[src/rtl/i2c_reg_seq_if.sv]
// Request/response and byte-controller signals of the register sequencer.
// slave: the sequencer side; master: requester plus byte controller.
interface i2c_reg_seq_if;
  logic       req_valid;
  logic       req_ready;
  logic       req_rw;
  logic [6:0] req_dev;
  logic [7:0] req_reg;
  logic [7:0] req_wdata;
  logic       rsp_valid;
  logic [7:0] rsp_rdata;
  logic       rsp_err;
  logic [2:0] rsp_err_step;
  logic [2:0] m_cmd;
  logic [7:0] m_din;
  logic       m_wr;
  logic       m_ready;
  logic       m_done_tick;
  logic       m_ack;
  logic [7:0] m_dout;

  modport slave (
    input  req_valid, req_rw, req_dev, req_reg, req_wdata,
    input  m_ready, m_done_tick, m_ack, m_dout,
    output req_ready, rsp_valid, rsp_rdata, rsp_err, rsp_err_step,
    output m_cmd, m_din, m_wr
  );

  modport master (
    output req_valid, req_rw, req_dev, req_reg, req_wdata,
    output m_ready, m_done_tick, m_ack, m_dout,
    input  req_ready, rsp_valid, rsp_rdata, rsp_err, rsp_err_step,
    input  m_cmd, m_din, m_wr
  );
endinterface

[src/rtl/i2c_reg_seq.sv]
// Single-byte register read/write sequencer feeding an i2c_master byte
// controller. Expands one request into START/WR/RESTART/RD/STOP commands
// and returns read data plus NACK status with a one-cycle response pulse.
module i2c_reg_seq (
  input  logic clk,
  input  logic rst,
  i2c_reg_seq_if.slave bus
);
  localparam logic [2:0] CMD_START   = 3'b000;
  localparam logic [2:0] CMD_WR      = 3'b001;
  localparam logic [2:0] CMD_RD      = 3'b010;
  localparam logic [2:0] CMD_STOP    = 3'b011;
  localparam logic [2:0] CMD_RESTART = 3'b100;

  typedef enum logic [2:0] {S_IDLE, S_ISSUE, S_GAP, S_WAIT, S_RESP} state_t;

  state_t     state, state_nx;
  logic [2:0] step, step_nx;
  logic       rw;
  logic [6:0] dev;
  logic [7:0] reg_addr, wdata, rdata;
  logic       err;
  logic [2:0] err_step;
  logic       byte_done;
  logic [2:0] cmd;
  logic [7:0] din;
  logic       xfer, last, accept;

  // Command list decode: purely from step and latched request fields, so
  // the controller-facing outputs never see a combinational m_* path.
  always_comb begin
    cmd = CMD_STOP;
    din = 8'h00;
    case (step)
      3'd0: cmd = CMD_START;
      3'd1: begin cmd = CMD_WR; din = {dev, 1'b0}; end
      3'd2: begin cmd = CMD_WR; din = reg_addr; end
      3'd3: begin
        if (rw) cmd = CMD_RESTART;
        else begin cmd = CMD_WR; din = wdata; end
      end
      3'd4: if (rw) begin cmd = CMD_WR; din = {dev, 1'b1}; end
      3'd5: if (rw) begin cmd = CMD_RD; din = 8'h01; end
      default: cmd = CMD_STOP;
    endcase
  end

  assign xfer   = (cmd == CMD_WR) || (cmd == CMD_RD);
  assign last   = (cmd == CMD_STOP);
  assign accept = bus.req_valid && bus.req_ready;

  // State and step registers.
  always_ff @(posedge clk) begin
    if (rst) begin
      state <= S_IDLE;
      step  <= 3'd0;
    end else begin
      state <= state_nx;
      step  <= step_nx;
    end
  end

  // Next-state, step advance and handshake outputs.
  always_comb begin
    state_nx      = state;
    step_nx       = step;
    bus.req_ready = 1'b0;
    bus.m_wr      = 1'b0;
    bus.rsp_valid = 1'b0;
    case (state)
      S_IDLE: begin
        bus.req_ready = bus.m_ready && !rst;
        if (accept) begin
          state_nx = S_ISSUE;
          step_nx  = 3'd0;
        end
      end
      S_ISSUE: begin
        bus.m_wr = 1'b1;
        state_nx = S_GAP;
      end
      // The controller drops ready for one cycle after a strobe; skip it.
      S_GAP: state_nx = S_WAIT;
      S_WAIT: begin
        if (bus.m_ready && (!xfer || byte_done)) begin
          if (last) state_nx = S_RESP;
          else begin
            state_nx = S_ISSUE;
            // A NACKed byte aborts straight to the STOP entry of the list.
            if (err) step_nx = rw ? 3'd6 : 3'd4;
            else     step_nx = step + 3'd1;
          end
        end
      end
      S_RESP: begin
        bus.rsp_valid = 1'b1;
        state_nx      = S_IDLE;
      end
      default: state_nx = S_IDLE;
    endcase
  end

  // Request latch, byte completion tracking, ACK error and read capture.
  // GAP is included so a done_tick arriving early is not lost.
  always_ff @(posedge clk) begin
    if (rst) begin
      rw        <= 1'b0;
      dev       <= 7'd0;
      reg_addr  <= 8'h00;
      wdata     <= 8'h00;
      rdata     <= 8'h00;
      err       <= 1'b0;
      err_step  <= 3'd0;
      byte_done <= 1'b0;
    end else if (accept) begin
      rw        <= bus.req_rw;
      dev       <= bus.req_dev;
      reg_addr  <= bus.req_reg;
      wdata     <= bus.req_wdata;
      rdata     <= 8'h00;
      err       <= 1'b0;
      err_step  <= 3'd0;
      byte_done <= 1'b0;
    end else if (state == S_ISSUE) begin
      byte_done <= 1'b0;
    end else if ((state == S_GAP || state == S_WAIT) && bus.m_done_tick) begin
      byte_done <= 1'b1;
      if (cmd == CMD_WR && bus.m_ack) begin
        err      <= 1'b1;
        err_step <= step;
      end
      if (cmd == CMD_RD) rdata <= bus.m_dout;
    end
  end

  assign bus.m_cmd        = cmd;
  assign bus.m_din        = din;
  assign bus.rsp_rdata    = rdata;
  assign bus.rsp_err      = err;
  assign bus.rsp_err_step = err_step;
endmodule

[src/flat_wrapper.sv]
// flat-port wrapper written by rule: the top's interface ports become plain ports
module i2c_reg_seq_flat 
  (clk, rst, bus_req_valid, bus_req_rw, bus_req_dev, bus_req_reg, bus_req_wdata, bus_m_ready, bus_m_done_tick, bus_m_ack, bus_m_dout, bus_req_ready, bus_rsp_valid, bus_rsp_rdata, bus_rsp_err, bus_rsp_err_step, bus_m_cmd, bus_m_din, bus_m_wr);
  i2c_reg_seq_if bus_i ();
  input  logic clk;
  input  logic rst;
  input wire logic [$bits(bus_i.req_valid)-1:0] bus_req_valid;
  input wire logic [$bits(bus_i.req_rw)-1:0] bus_req_rw;
  input wire logic [$bits(bus_i.req_dev)-1:0] bus_req_dev;
  input wire logic [$bits(bus_i.req_reg)-1:0] bus_req_reg;
  input wire logic [$bits(bus_i.req_wdata)-1:0] bus_req_wdata;
  input wire logic [$bits(bus_i.m_ready)-1:0] bus_m_ready;
  input wire logic [$bits(bus_i.m_done_tick)-1:0] bus_m_done_tick;
  input wire logic [$bits(bus_i.m_ack)-1:0] bus_m_ack;
  input wire logic [$bits(bus_i.m_dout)-1:0] bus_m_dout;
  output wire logic [$bits(bus_i.req_ready)-1:0] bus_req_ready;
  output wire logic [$bits(bus_i.rsp_valid)-1:0] bus_rsp_valid;
  output wire logic [$bits(bus_i.rsp_rdata)-1:0] bus_rsp_rdata;
  output wire logic [$bits(bus_i.rsp_err)-1:0] bus_rsp_err;
  output wire logic [$bits(bus_i.rsp_err_step)-1:0] bus_rsp_err_step;
  output wire logic [$bits(bus_i.m_cmd)-1:0] bus_m_cmd;
  output wire logic [$bits(bus_i.m_din)-1:0] bus_m_din;
  output wire logic [$bits(bus_i.m_wr)-1:0] bus_m_wr;
  assign bus_i.req_valid = bus_req_valid;
  assign bus_i.req_rw = bus_req_rw;
  assign bus_i.req_dev = bus_req_dev;
  assign bus_i.req_reg = bus_req_reg;
  assign bus_i.req_wdata = bus_req_wdata;
  assign bus_i.m_ready = bus_m_ready;
  assign bus_i.m_done_tick = bus_m_done_tick;
  assign bus_i.m_ack = bus_m_ack;
  assign bus_i.m_dout = bus_m_dout;
  assign bus_req_ready = bus_i.req_ready;
  assign bus_rsp_valid = bus_i.rsp_valid;
  assign bus_rsp_rdata = bus_i.rsp_rdata;
  assign bus_rsp_err = bus_i.rsp_err;
  assign bus_rsp_err_step = bus_i.rsp_err_step;
  assign bus_m_cmd = bus_i.m_cmd;
  assign bus_m_din = bus_i.m_din;
  assign bus_m_wr = bus_i.m_wr;
  i2c_reg_seq u_core (.clk(clk), .rst(rst), .bus(bus_i));
endmodule
[config.mk]
export PLATFORM = asap7
export DESIGN_NAME = i2c_reg_seq_flat
export DESIGN_NICKNAME = d
export VERILOG_FILES = /design/src/rtl/i2c_reg_seq_if.sv /design/src/rtl/i2c_reg_seq.sv /design/src/flat_wrapper.sv
export SDC_FILE = /design/constraint.sdc
export NUM_CORES = 1
export LEC_CHECK = 0
export BUFFER_PORTS_ARGS = -buffer_cell BUFx3_ASAP7_75t_R
export CAP_MARGIN = 20
export CORE_ASPECT_RATIO = 1.5
export CORE_MARGIN = 1.2
export CORE_UTILIZATION = 25
export CORNER = BC
export CTS_CLUSTER_DIAMETER = 5
export DETAILED_ROUTE_END_ITERATION = 16
export REMOVE_ABC_BUFFERS = 1
export SLEW_MARGIN = 20
export SYNTH_ARGS = -nofsm -noshare
export SYNTH_HDL_FRONTEND = slang
export SYNTH_SLANG_ARGS = --single-unit
[constraint.sdc]
# times in ps, capacitances in fF
create_clock -name clk -period 327 [get_ports clk]
set_input_delay 0 -clock clk [delete_from_list [all_inputs] [get_ports clk]]
set_output_delay 0 -clock clk [all_outputs]
set_load 0.5 [all_outputs]
==> flow_summary.yaml, run 1 <==
sta:
  hold_viol: 0
  rsz0062_at_grt: "false"
  finalCritPeriodShare_pct: 75.9
  max_freq_mhz: 4030
  worst_slew_pin_slew_ps: 98.9
  setup_tns_ps: 0
  maxSlewViolCount: 0
  slew_headroom_pct: 69.1
  fin_skew_ps: 2.09
  setup_viol: 0
  fin_crit_ps: 248
placement:
  dp.cells: 392
  place_hpwl_um: 496
  place.gp.congestion: 0.529
  io_buffers: 63
cts:
  cts_buffers: 5
  post_cts.repair.setup_buffers: 0
  cts_root_buf: "BUFx4"
  cts_buffer_depth: 2
  cts.htree.levels: 2
  clock_latency_ps: 42
  clock_sinks: 43
  cts.clk_slew.worst_paths_ps: 19
  cts_tree: "built"
die:
  core-area_um2: 124
  fp.dieH_um: 16.2
  rows: 50
  start_util_pct: 25.7
  dieArea_um2: 189
  die-width_um: 11.6
  top_level_ports: 64
power:
  power_density_nw_per_um2: 11300
  vdd.ir_drop.worst_uv: 3610
  p_leak_uw: 0.0291
  power.clock.fraction_pct: 24.2
  p_comb_share_pct: 27.0
  intPower_uw: 387
  switching_power_uw: 139
  pwr-share-seq_pct: 48.8
  swShare_pct: 26.4
worst_setup_path:
  crit_chain: "INVx1 > AND2x2 > AO21x1 > AND2x2 > AO222x2 > BUFx3"
  critPathKind: "flop to output port"
  critPathMaxFanout: 12
  crit_slowest_cell: "DFFHQNx1"
  crit_family: "flip-flops"
  worst-path-buf-inv: 2
  critPathMostFrequentCell: "AND2x2"
  worstPathRequired_ps: 327
  cp-end-kind: "output port"
  crit_arrival_ps: 248
  crit_path_max_incr_delay_ps: 69
  start_kind: "flop"
route:
  route.m4.wl_um: 46
  vias: 2626
  drt-total-wl_um: 682
  drt-initial-drc-count: 61
  routedWlPerCell_um: 1.37
  wl_m2_um: 275
  drc: 0
  postRouteAntennaNets: 0
  m3_length_um: 335
  dr.pass1.iters: 3
  vias_per_cell: 5.26
logic_synthesis:
  synth_area_leaders: "DFFHQNx1 (39%), OA21x2 (9.9%), OAI21x1 (9.9%)"
  yosys_warnings: 1
  yosysTopAreaCellShare_pct: 39.3
  syn_area_per_cell_um2: 0.130
  synth_common_cells: "DFFHQNx1 (43), INVx1 (42), OA21x2 (31)"
  synth-adder-area-share_pct: 0
  async_flop_share_pct: 0
  netlist_instances: 246
  yosysMostFrequentCell: "DFFHQNx1"
  syn-cell-area_um2: 31.9
  synth_compound_area_share_pct: 31.4
  synth_comb_area_leader: "compound AO/OA/AOI/OAI gates"
  seq_area_frac_synth_pct: 39.3
  synth_top_area_cell: "DFFHQNx1"
  synth-main-ff-cell: "DFFHQNx1"
  synthXorXnorAreaFrac_pct: 1.01
  ys_ff_latch: 43
  synthSimpleGateAreaFrac_pct: 15.2
  synth_cell_types: 31
finish:
  antenna-diode-count: 0
  postLayoutCoreUtil_pct: 37.6
  register_area_um2: 12.5
  fin_nets: 437
  fin_cells: 499
  multi_input_area_um2: 15.2
  areaGrowthSynthToFinish_pct: 45.9
  nFillCells: 632
  drive_gt1_share_pct: 59.9
global_route:
  grt_overflow: 0
  grt_pass1_vias: 2658
  grt_max_degree: 31
  grt_usage_pct: 4.50
  grt_pass1_wl_um: 1140
status:
  outcome: "complete, no violations"
min_path:
  hold_path_class: "primary input to flop"
job:
  drv_cap: 0
==> sequential cells by signal (all words and copies together) (netlist names) <==
signal,flops
u_core.byte_done,1
u_core.bus.rsp_rdata,8
u_core.bus.rsp_err,1
u_core.bus.rsp_err_step,3
u_core.wdata,8
u_core.state,3
u_core.reg_addr,8
u_core.rw,1
u_core.dev,7
u_core.step,3
==> per-stage QoR <==
stage | total power [uW] | area [um2] | hold WS (ps) | worst slack (ps)
after detailed placement | 370 | 38.4 | 16.3 | 96.1
final | 526 | 46.6 | 2.60 | 78.9
after CTS | 529 | 46.6 | 2.14 | 79.2
after global placement | 369 | 38.4 | 16.1 | 98.6
after floorplan | 352 | 29.9 | -3.67 | 13.9
after global routing | 542 | 46.6 | 3.55 | 70.5
==> layout make-up <==
class                   count  area share, %
multi-input cells         139           32.7
clock buffers               7           1.85
well taps                 100           6.26
repair buffers            164           27.7
inverters                  46           4.57
flip-flops and latches     43           26.9
==> metal layers <==
layer	track usage, %	vias up	part of all wire (%)
M7	0	-	0
M6	0	0	0
M5	1.24	0	3.5
M4	1.78	24	6.7
M3	9.37	113	49
M2	9.41	1351	40
M1	-	1138	-
==> final timing paths <==
path / startpoint / endpoint / slack (ps) / cells after the start
setup / recovery: u_core.step[0] / bus_m_din[5] / 79 / 6
hold / removal: bus_m_ack / u_core.bus.rsp_err / 3 / 5
setup reg to reg: u_core.state[1] / u_core.reg_addr[6] / 83 / 6
hold reg to reg: u_core.byte_done / u_core.byte_done / 49 / 2
==> logic make-up after synthesis <==
logic type,count (synthesis)
buffers and inverters,64
xor gates and xnor gates,2
AOI/OAI and AO/OA,86
and+or+nand+nor,51
DFF,43
==> cells in the final DEF (no fill, tap or decap), types with 6 or more instances in the layout <==
master	instances
AND3x1	6
NAND2x1	12
OA211x2	12
OA21x2	31
OAI21x1	27
DFFHQNx1	43
AND2x2	7
NOR2x1	7
BUFx3	64
AO222x2	7
INVx1	42
BUFx2	100
==> power groups by stage <==
stage          Sequential (uW)  Clock (uW)  Combinational [uW]
2_1_floorplan              262           0                90.0
3_3_place_gp               264           0                 105
3_5_place_dp               264           0                 106
4_1_cts                    257         130                 142
5_1_grt                    258         135                 149
6_report                   256         128                 142
==> worst min-delay path: stages <==
cell and delay [ps]:
BUFx3 10, INVx1 5, OR3x1 12, NOR3x1 12, OA21x2 18
==> timing repair <==
| action | CTS | global route |
|---|---|---|
| hold endpoints to repair | 36 | 0 |
| resized for setup | 0 | 0 |
| hold buffers | 100 | 0 |
Power figures use the tool's default switching activity.
==> run 2, diff against run 1 <==
==> constraint.sdc (replaced) <==
# times in ps, capacitances in fF
create_clock -name clk -period 250 [get_ports clk]
set_input_delay 0 -clock clk [delete_from_list [all_inputs] [get_ports clk]]
set_output_delay 0 -clock clk [all_outputs]
set_load 0.5 [all_outputs]
==> flow_summary.yaml, run 2 (synthesis results as in run 1) <==
die:
  start_util_pct: 25.7
  fp.dieH_um: 16.2
  top_level_ports: 64
  core-area_um2: 124
  dieArea_um2: 189
  die-width_um: 11.6
  rows: 50
finish:
  layout_common_cells: "BUFx2 (103), BUFx3 (68), DFFHQNx1 (43)"
  areaGrowthSynthToFinish_pct: 46.6
  fin_nets: 443
  final_common_cell: "BUFx2"
  antenna-diode-count: 0
  nFillCells: 623
  drive_gt1_share_pct: 60.4
  fin_cells: 504
min_path:
  hold-path-endpoint: "u_core.bus.rsp_err"
  hold_depth: 5
  min-delay-start: "bus_m_ack"
  hold_path_class: "primary input to flop"
route:
  postRouteAntennaNets: 0
  drt-initial-drc-count: 19
  drc: 0
  drt-total-wl_um: 705
  vias_per_cell: 5.33
  dr.pass1.iters: 2
  routedWlPerCell_um: 1.40
  vias: 2686
sta:
  slew_headroom_pct: 75.4
  fin_crit_ps: 225
  fin_skew_ps: 2.31
  finalCritPeriodShare_pct: 90.1
  max_freq_mhz: 4440
  worst_slew_pin_slew_ps: 78.6
  hold_ws_ps: 2.81
  rsz0062_at_grt: "false"
  setup_tns_ps: 0
  setup_ws_ps: 24.8
  maxSlewViolCount: 0
  hold_viol: 0
  setup_viol: 0
cts:
  cts_tree: "built"
  cts.htree.levels: 2
  cts_hold_buf: 101
  post_cts.repair.setup_buffers: 0
  clock_latency_ps: 42
  cts_buffer_depth: 2
  cts_buffers: 5
  cts_root_buf: "BUFx4"
  cts.clk_slew.worst_paths_ps: 18
  cts_resized: 0
  clock_sinks: 43
global_route:
  grt_usage_pct: 4.64
  grt_max_degree: 28
  grt_pass1_wl_um: 1160
  grt_overflow: 0
  grt_pass1_vias: 2694
placement:
  place.gp.congestion: 0.537
  io_buffers: 63
  place_hpwl_um: 503
  dp.cells: 396
  pre_cts_slack_ps: 45.9
worst_setup_path:
  worstPathRequired_ps: 250
  cp-end-kind: "output port"
  crit_arrival_ps: 225
  critPathKind: "flop to output port"
  rr_endpoint: "u_core.bus.rsp_rdata[0]"
  rr_worst_depth: 7
  start_kind: "flop"
  r2r_start: "u_core.state[2]"
  rrSetupSlack_ps: 44
  crit_start: "u_core.step[0]"
  critPathMaxFanout: 7
job:
  drv_cap: 0
status:
  outcome: "complete, no violations"
power:
  p_leak_uw: 0.0294
  power_density_nw_per_um2: 14000
  p_total_uw: 657
  vdd.ir_drop.worst_uv: 2940
## run 2: area by class of cell
| cell class | count | area (um2) | share of cell area, % |
|---|---|---|---|
| Multi-Input combinational cell | 139 | 15.2 | 32.5 |
| Timing Repair Buffer | 170 | 13.4 | 28.6 |
| Sequential cell | 43 | 12.5 | 26.8 |
| Tap cell | 100 | 2.92 | 6.23 |
| Inverter | 46 | 2.13 | 4.55 |
| Clock buffer | 6 | 0.583 | 1.25 |
## run 2: worst max path at each step
stage | slack [ps] | cells after the start | to
2_1_floorplan | -63 | 5 | u_core.step[1]
6_report | 25 | 6 | bus_m_din[6]
3_3_place_gp | 48 | 5 | u_core.bus.rsp_err_step[2]
4_1_cts | 23 | 6 | bus_m_din[5]
5_1_grt | 16 | 6 | bus_m_din[6]
3_5_place_dp | 46 | 5 | u_core.bus.rsp_err_step[2]
## run 2: power breakdown
part           internal [uW]  switching, uW
logic                    117           70.2
registers                306           29.6
clock network           53.5           80.8
## run 2: critical path, cell delays in order, from the launching register on
cell and delay, ps:
DFFHQNx1 55, INVx1 24, AND2x2 21, AO21x1 15
AND2x2 20, AO222x2 33, BUFx3 13
## run 2: routing by layer
layer	GRT usage [%]	wire, um	vias to the layer above	share of wire [%]
M7	0	0	-	0
M6	0	0	0	0
M5	1.50	24	0	3.4
M4	1.63	53	27	7.5
M3	9.74	346	118	49
M2	9.61	280	1392	40
M1	-	-	1149	-
## run 2: through the flow
step,utilization [%],area [um2]
final,37.7,46.8
after global routing,37.7,46.8
after detailed placement,31.3,38.8
after CTS,37.7,46.7
after floorplan,-,29.9
after global placement,31.3,38.8
